===== src/rtl/fft_pkg.sv =====
// rtl/fft_pkg.sv - shared constants and types for the radix-2 FFT datapath
package fft_pkg;

  localparam int TW_W      = 16;
  localparam int TW_FRAC   = 13;
  localparam int TW_ADDR_W = 5;
  localparam int N_POINTS  = 64;

  // Added before the >>> so the product rounds half up
  localparam int RND_CONST = 1 << (TW_FRAC - 1);

  typedef struct packed {
    logic signed [TW_W-1:0] re;
    logic signed [TW_W-1:0] im;
  } cplx_tw_t;

endpackage


===== src/rtl/fft_butterfly_if.sv =====
// rtl/fft_butterfly_if.sv - operand/result stream bundle of the butterfly
interface fft_butterfly_if
  import fft_pkg::*;
#(
  parameter int DATA_W = 16,
  parameter int OUT_W  = DATA_W + 2
);

  logic                        in_valid;
  logic                        in_ready;
  logic signed [DATA_W-1:0]    a_re;
  logic signed [DATA_W-1:0]    a_im;
  logic signed [DATA_W-1:0]    b_re;
  logic signed [DATA_W-1:0]    b_im;
  logic        [TW_ADDR_W-1:0] tw_idx;
  logic                        out_valid;
  logic                        out_ready;
  logic signed [OUT_W-1:0]     x_re;
  logic signed [OUT_W-1:0]     x_im;
  logic signed [OUT_W-1:0]     y_re;
  logic signed [OUT_W-1:0]     y_im;

  modport master (
    output in_valid, a_re, a_im, b_re, b_im, tw_idx, out_ready,
    input  in_ready, out_valid, x_re, x_im, y_re, y_im
  );

  modport slave (
    input  in_valid, a_re, a_im, b_re, b_im, tw_idx, out_ready,
    output in_ready, out_valid, x_re, x_im, y_re, y_im
  );

endinterface


===== src/rtl/fft_cmul.sv =====
// rtl/fft_cmul.sv - registered complex product b*W with rounded combinational t
module fft_cmul
  import fft_pkg::*;
#(
  parameter int DATA_W = 16,
  parameter int OUT_W  = DATA_W + 2
) (
  input  logic                     clk,
  input  logic                     rst_n,
  input  logic                     en,
  input  logic                     in_valid,
  input  logic signed [DATA_W-1:0] a_re,
  input  logic signed [DATA_W-1:0] a_im,
  input  logic signed [DATA_W-1:0] b_re,
  input  logic signed [DATA_W-1:0] b_im,
  input  cplx_tw_t                 w,
  output logic                     out_valid,
  output logic signed [DATA_W-1:0] a_re_q,
  output logic signed [DATA_W-1:0] a_im_q,
  output logic signed [OUT_W-1:0]  t_re,
  output logic signed [OUT_W-1:0]  t_im
);

  localparam int PW = DATA_W + TW_W;

  logic signed [PW-1:0] p_rr_d, p_ii_d, p_ri_d, p_ir_d;
  logic signed [PW-1:0] p_rr, p_ii, p_ri, p_ir;
  logic signed [PW:0]   s_re, s_im;

  assign p_rr_d = PW'(b_re) * PW'(w.re);
  assign p_ii_d = PW'(b_im) * PW'(w.im);
  assign p_ri_d = PW'(b_re) * PW'(w.im);
  assign p_ir_d = PW'(b_im) * PW'(w.re);

  // Products stand in for the sampled twiddle: holding them holds W across a stall
  always_ff @(posedge clk or negedge rst_n) begin
    if (!rst_n) begin
      out_valid <= 1'b0;
      p_rr      <= '0;
      p_ii      <= '0;
      p_ri      <= '0;
      p_ir      <= '0;
      a_re_q    <= '0;
      a_im_q    <= '0;
    end else if (en) begin
      out_valid <= in_valid;
      if (in_valid) begin
        p_rr   <= p_rr_d;
        p_ii   <= p_ii_d;
        p_ri   <= p_ri_d;
        p_ir   <= p_ir_d;
        a_re_q <= a_re;
        a_im_q <= a_im;
      end
    end
  end

  assign s_re = (PW+1)'(p_rr) - (PW+1)'(p_ii) + (PW+1)'(RND_CONST);
  assign s_im = (PW+1)'(p_ri) + (PW+1)'(p_ir) + (PW+1)'(RND_CONST);
  assign t_re = OUT_W'(s_re >>> TW_FRAC);
  assign t_im = OUT_W'(s_im >>> TW_FRAC);

endmodule


===== src/rtl/fft_butterfly.sv =====
// rtl/fft_butterfly.sv - pipelined radix-2 DIT butterfly; FFT_BFLY_SCALE_EN halves x/y
module fft_butterfly
  import fft_pkg::*;
#(
  parameter int DATA_W = 16,
  parameter int OUT_W  = DATA_W + 2
) (
  input  logic                        clk,
  input  logic                        rst_n,
  fft_butterfly_if.slave              bus,
  output logic        [TW_ADDR_W-1:0] tw_addr,
  input  logic signed [TW_W-1:0]      tw_re,
  input  logic signed [TW_W-1:0]      tw_im
);

  logic                     en;
  logic                     s1_valid;
  logic signed [DATA_W-1:0] a1_re, a1_im, b1_re, b1_im;
  logic                     c_valid;
  logic signed [DATA_W-1:0] c_a_re, c_a_im;
  logic signed [OUT_W-1:0]  t_re, t_im;
  logic signed [OUT_W:0]    sx_re, sx_im, sy_re, sy_im;
  cplx_tw_t                 w;

  // The whole pipeline freezes only when the output register is blocked
  assign en          = !(bus.out_valid && !bus.out_ready);
  assign bus.in_ready = en;

  always_ff @(posedge clk or negedge rst_n) begin
    if (!rst_n) begin
      s1_valid <= 1'b0;
      a1_re    <= '0;
      a1_im    <= '0;
      b1_re    <= '0;
      b1_im    <= '0;
      tw_addr  <= '0;
    end else if (en) begin
      s1_valid <= bus.in_valid;
      if (bus.in_valid) begin
        a1_re   <= bus.a_re;
        a1_im   <= bus.a_im;
        b1_re   <= bus.b_re;
        b1_im   <= bus.b_im;
        tw_addr <= bus.tw_idx;
      end
    end
  end

  assign w = '{re: tw_re, im: tw_im};

  fft_cmul #(.DATA_W(DATA_W), .OUT_W(OUT_W)) u_cmul (
    .clk      (clk),
    .rst_n    (rst_n),
    .en       (en),
    .in_valid (s1_valid),
    .a_re     (a1_re),
    .a_im     (a1_im),
    .b_re     (b1_re),
    .b_im     (b1_im),
    .w        (w),
    .out_valid(c_valid),
    .a_re_q   (c_a_re),
    .a_im_q   (c_a_im),
    .t_re     (t_re),
    .t_im     (t_im)
  );

  // One spare bit so the optional +1 before halving cannot wrap
  assign sx_re = (OUT_W+1)'(c_a_re) + (OUT_W+1)'(t_re);
  assign sx_im = (OUT_W+1)'(c_a_im) + (OUT_W+1)'(t_im);
  assign sy_re = (OUT_W+1)'(c_a_re) - (OUT_W+1)'(t_re);
  assign sy_im = (OUT_W+1)'(c_a_im) - (OUT_W+1)'(t_im);

  function automatic logic signed [OUT_W-1:0] out_fmt(input logic signed [OUT_W:0] v);
`ifdef FFT_BFLY_SCALE_EN
    return OUT_W'((v + (OUT_W+1)'(1)) >>> 1);
`else
    return OUT_W'(v);
`endif
  endfunction

  always_ff @(posedge clk or negedge rst_n) begin
    if (!rst_n) begin
      bus.out_valid <= 1'b0;
      bus.x_re      <= '0;
      bus.x_im      <= '0;
      bus.y_re      <= '0;
      bus.y_im      <= '0;
    end else if (en) begin
      bus.out_valid <= c_valid;
      if (c_valid) begin
        bus.x_re <= out_fmt(sx_re);
        bus.x_im <= out_fmt(sx_im);
        bus.y_re <= out_fmt(sy_re);
        bus.y_im <= out_fmt(sy_im);
      end
    end
  end

endmodule


===== src/flat_wrapper.sv =====
// flat-port wrapper written by rule: the top's interface ports become plain ports
module fft_butterfly_flat import fft_pkg::*;
#(
  parameter int DATA_W = 16,
  parameter int OUT_W  = DATA_W + 2
)
  (clk, rst_n, tw_addr, tw_re, tw_im, bus_in_valid, bus_a_re, bus_a_im, bus_b_re, bus_b_im, bus_tw_idx, bus_out_ready, bus_in_ready, bus_out_valid, bus_x_re, bus_x_im, bus_y_re, bus_y_im);
  fft_butterfly_if #(.DATA_W(DATA_W), .OUT_W(OUT_W)) bus_i ();
  input  logic clk;
  input  logic rst_n;
  output logic        [TW_ADDR_W-1:0] tw_addr;
  input  logic signed [TW_W-1:0] tw_re;
  input  logic signed [TW_W-1:0] tw_im;
  input wire logic [$bits(bus_i.in_valid)-1:0] bus_in_valid;
  input wire logic [$bits(bus_i.a_re)-1:0] bus_a_re;
  input wire logic [$bits(bus_i.a_im)-1:0] bus_a_im;
  input wire logic [$bits(bus_i.b_re)-1:0] bus_b_re;
  input wire logic [$bits(bus_i.b_im)-1:0] bus_b_im;
  input wire logic [$bits(bus_i.tw_idx)-1:0] bus_tw_idx;
  input wire logic [$bits(bus_i.out_ready)-1:0] bus_out_ready;
  output wire logic [$bits(bus_i.in_ready)-1:0] bus_in_ready;
  output wire logic [$bits(bus_i.out_valid)-1:0] bus_out_valid;
  output wire logic [$bits(bus_i.x_re)-1:0] bus_x_re;
  output wire logic [$bits(bus_i.x_im)-1:0] bus_x_im;
  output wire logic [$bits(bus_i.y_re)-1:0] bus_y_re;
  output wire logic [$bits(bus_i.y_im)-1:0] bus_y_im;
  assign bus_i.in_valid = bus_in_valid;
  assign bus_i.a_re = bus_a_re;
  assign bus_i.a_im = bus_a_im;
  assign bus_i.b_re = bus_b_re;
  assign bus_i.b_im = bus_b_im;
  assign bus_i.tw_idx = bus_tw_idx;
  assign bus_i.out_ready = bus_out_ready;
  assign bus_in_ready = bus_i.in_ready;
  assign bus_out_valid = bus_i.out_valid;
  assign bus_x_re = bus_i.x_re;
  assign bus_x_im = bus_i.x_im;
  assign bus_y_re = bus_i.y_re;
  assign bus_y_im = bus_i.y_im;
  fft_butterfly #(.DATA_W(DATA_W), .OUT_W(OUT_W)) u_core (.clk(clk), .rst_n(rst_n), .bus(bus_i), .tw_addr(tw_addr), .tw_re(tw_re), .tw_im(tw_im));
endmodule

===== config.mk =====
export PLATFORM = ihp-sg13g2
export DESIGN_NAME = fft_butterfly_flat
export DESIGN_NICKNAME = d
export VERILOG_FILES = /design/src/rtl/fft_pkg.sv /design/src/rtl/fft_butterfly_if.sv /design/src/rtl/fft_cmul.sv /design/src/rtl/fft_butterfly.sv /design/src/flat_wrapper.sv
export SDC_FILE = /design/constraint.sdc
export NUM_CORES = 2
export LEC_CHECK = 0
export BUFFER_PORTS_ARGS = -buffer_cell sg13g2_buf_2
export CAP_MARGIN = 20
export CORE_MARGIN = 25
export CORE_UTILIZATION = 30
export DETAILED_ROUTE_END_ITERATION = 16
export GPL_ROUTABILITY_DRIVEN = 0
export PLACE_DENSITY = 0.42
export SLEW_MARGIN = 40
export SYNTH_ARGS = -nofsm -noshare
export SYNTH_HDL_FRONTEND = slang
export SYNTH_SLANG_ARGS = --single-unit

===== constraint.sdc =====
create_clock -name clk -period 4.6 [get_ports clk]
set_input_delay 0.69 -clock clk [delete_from_list [all_inputs] [get_ports clk]]
set_output_delay 0.69 -clock clk [all_outputs]
set_load 0.05 [all_outputs]

==> results.md <==
- Remaining DRCs: 0
- Yosys warnings: 1
- Startpoint Class: input pin
- Io pins: 184
- Crit path capture: u_core.u_cmul.p_ii[29]$_DFFE_PN0P_
- Post-synthesis simple-gate area fraction: 28.1%
- Initial antenna violation count: 9
- Vias in the first global route: 72000
- Critical path class: input pin to register
- Num Clock Sinks: 298
- XOR/XNOR Fraction of Synth Area: about 29%
- Max-fanout violation count: 0
- CTS tree: built
- Mux cell area share after synthesis: 2.10%
- Drt pass-1 iters: 5
- RR Startpoint: u_core.b1_im[3]$_DFFE_PN0P_
- Fmax: 205 MHz
- Cts-stage hold buffer count: 0
- HP Class: register to register
- WP depth: 37
- Avg Cell Area, Syn: ~11 um2
- # setup viols final: 23
- Period Utilization, post-route: 106%
- Clock Latency Late Sink: 350 ps
- Register-to-Register Setup Slack: -160 ps
- Crit Reg-Reg Endpoint: u_core.u_cmul.p_ii[29]$_DFFE_PN0P_
- GRT overflow: 0
- Largest net degree at the start of global routing: 9
- Worst Path Required: between 4000 and 5000 ps
- Clock Skew: about 37 ps
- Vias per cell: 5.48
- Clock slew at reported path FFs: 30 ps
- Syn-to-layout area delta: 21.9%
- Buffers on Ports: about 180
- Crit. Startpoint: tw_im[3]
- Total die area: 466000 um2
- WHS: 279 ps
- DR WL/cell: 25.3 um
- Final hold vios: 0
- Reg2reg path depth: 38
- Synth Register Bits: 298
- Tightest Pin Transition: 654 ps
- Max stage delay on crit path: 240 ps
- Worst Path Buf+Inv: 6
- First-pass GRT wire length: 508 mm
- GR Util All Layers: under 10%
- Worst-path maximum fanout: 8
- Status: finished with violations
- Failing checks: negative setup slack
- Rel. slew slack: 73.9%
- Syn Nets: 10900
- DPL Wire Length: about 300 mm
- Die Width: 682 um
- Die span in y: 682 um
- Largest family of logic cells by synthesized area: XOR/XNOR gates
- Share of layout cells above drive strength 1: 7.20%
- TAP cells: 0
- Vias: roughly 75000
- Crit path top cell by count: o21ai_1
- Initial core utilization: 30.3%
- Period minus WS final: ~5000 ps
- CP arrival: 5100 ps
- Compound-Gate Fraction of Synth Area: 18.6%
- Proportion of synthesized chip area in sequential cells: 12.2%
- Fill count: 26900
- Total core area: a little under 400000 um2
- H-tree Lvls: 3
- Row cnt: 166
- Starting DRT DRC Count: 3961
- Slowest-stage cell, CP: a221oi_1
- Worst path top cell family by delay: compound AO/OA/AOI/OAI gates
- ANT nets after route: 0
- Fin. max-slew vios: 0
- Cells after Synth: 10700
- CTS Buf Count: 47
- Setup slack after layout: -279 ps
- RSZ-0062 raised after global routing: yes
- Post-synth cell types: 38
- Nets@finish: approximately 14000
- Mapped Area: 120000 um2
- Clk root buf: buf_16
- Final Util: between 30% and 40%
- Clock buffer depth: 3
- Detailed-route wire length: ~350 mm
- Maxcap violations: 0
- Crit end category: register
-- flip-flops by register name, indices dropped and copies added (netlist names) --
| signal | flops |
|---|---|
| u_core.a1_im | 16 |
| u_core.bus.x_im | 17 |
| u_core.bus.out_valid | 1 |
| u_core.b1_im | 16 |
| u_core.u_cmul.p_rr | 31 |
| u_core.s1_valid | 1 |
| u_core.bus.x_re | 17 |
| u_core.b1_re | 16 |
| u_core.u_cmul.a_im_q | 16 |
| u_core.u_cmul.p_ii | 31 |
| u_core.a1_re | 16 |
| u_core.u_cmul.a_re_q | 16 |
| u_core.u_cmul.p_ri | 31 |
| u_core.u_cmul.p_ir | 31 |
| u_core.bus.y_re | 18 |
| u_core.tw_addr | 5 |
| u_core.bus.y_im | 18 |
| u_core.u_cmul.out_valid | 1 |
-- synth_stat cells (all sizes together) --
cell	instances	share of area [%]
a21o	205	2.2
a21oi	628	4.8
a221oi	87	1.1
a22oi	134	1.2
and2	332	2.5
and3	33	0.35
and4	11	0.13
buf	1165	9.0
dfrbpq	298	12
inv	301	1.4
mux2	139	2.1
nand2	1964	12
nand2b	248	1.9
nand3	126	0.95
nand3b	23	0.24
nand4	69	0.63
nor2	786	4.8
nor2b	171	1.3
nor3	104	0.83
nor4	15	0.15
o21ai	1240	9.4
or2	282	2.1
or3	18	0.19
or4	6	0.073
xnor2	1776	21
xor2	588	7.1
-- area by class of cell --
cell class / count / area (um2) / share of cell area [%]
multi-input combinational: 8985 / 93600 / 64.0
timing repair buffer: 4014 / 34100 / 23.3
sequential: 298 / 14600 / 10.0
clock buffer: 49 / 2220 / 1.52
inverter: 301 / 1650 / 1.13
clock inverter: 5 / 29.0 / 0.0199
antenna: 1 / 5.44 / 0.00372
-- worst min path at each step --
stage | from | to | slack [ps] | cells after the start
after global routing | u_core.bus.x_im[12]$_DFFE_PN0P_ | u_core.bus.x_im[12]$_DFFE_PN0P_ | 290 | 2
after floorplan | u_core.u_cmul.p_rr[5]$_DFFE_PN0P_ | u_core.u_cmul.p_rr[5]$_DFFE_PN0P_ | 260 | 2
after CTS | u_core.bus.y_re[9]$_DFFE_PN0P_ | u_core.bus.y_re[9]$_DFFE_PN0P_ | 280 | 2
final | u_core.bus.x_im[11]$_DFFE_PN0P_ | u_core.bus.x_im[11]$_DFFE_PN0P_ | 280 | 2
after global placement | u_core.bus.y_im[11]$_DFFE_PN0P_ | u_core.bus.y_im[11]$_DFFE_PN0P_ | 270 | 2
after detailed placement | u_core.bus.y_re[9]$_DFFE_PN0P_ | u_core.bus.y_re[9]$_DFFE_PN0P_ | 270 | 2
-- worst reg2reg max path, delay by kind of cell, from the launching register on --
family	cells	stage delay [ps]
and+or+nand+nor	6	710
xor gates and xnor gates	5	560
buffers and inverters	7	750
DFF	1	190
muxes	1	170
AOI/OAI and AO/OA	19	2240
-- cells in the final DEF, fill, tap and decap left out, types with 282 or more instances in the layout --
cell | Yosys | final
buf_1 | 884 | 3308
nand2_1 | 1943 | 1882
xnor2_1 | 1776 | 1776
o21ai_1 | 1240 | 1240
nor2_1 | 783 | 768
xor2_1 | 588 | 588
a21oi_1 | 612 | 564
buf_2 | 139 | 451
and2_1 | 332 | 329
inv_1 | 300 | 300
or2_1 | 282 | 282
-- routing by layer --
layer / share of wire [%] / GRT usage, % / wire [um] / vias to the layer above
Metal5: 0.060 / 0 / 209 / -
Metal1: - / - / - / 40400
Metal2: 50 / 21.4 / 173000 / 32700
Metal3: 46 / 16.0 / 160000 / 1648
Metal4: 3.6 / 0.234 / 12400 / 28
-- stage by stage --
stage	cells	worst slack, ps	TNS (ps)	instance area (um2)
global route	13700	-558	-11730	146000
CTS	13500	-107	-677	144000
global placement	13300	-659	-15110	139000
detailed placement	13300	-782	-19300	139000
finish	13700	-279	-3530	146000
floorplan	10700	-90.6	-447	120000
-- cells by family (layout without fill, tap and decap cells) --
logic type	after synthesis	count (layout)
multiplexers	139	139
flip-flops	298	298
XOR/XNOR	2364	2364
other	0	1
AO/OA/AOI/OAI	2294	2294
AND/OR/NAND/NOR	4188	4188
buffers and inverters	1466	4369
-- what timing repair did --
item,CTS,global route
gates cloned,0,0
setup buffers,148,210
endpoints found under the setup margin,26,50
pin swaps,182,353
resized for setup,142,220
Power is left out: the tool's default activity adds up to more than one toggle a clock period on the data nets, which glitch-free logic cannot reach.
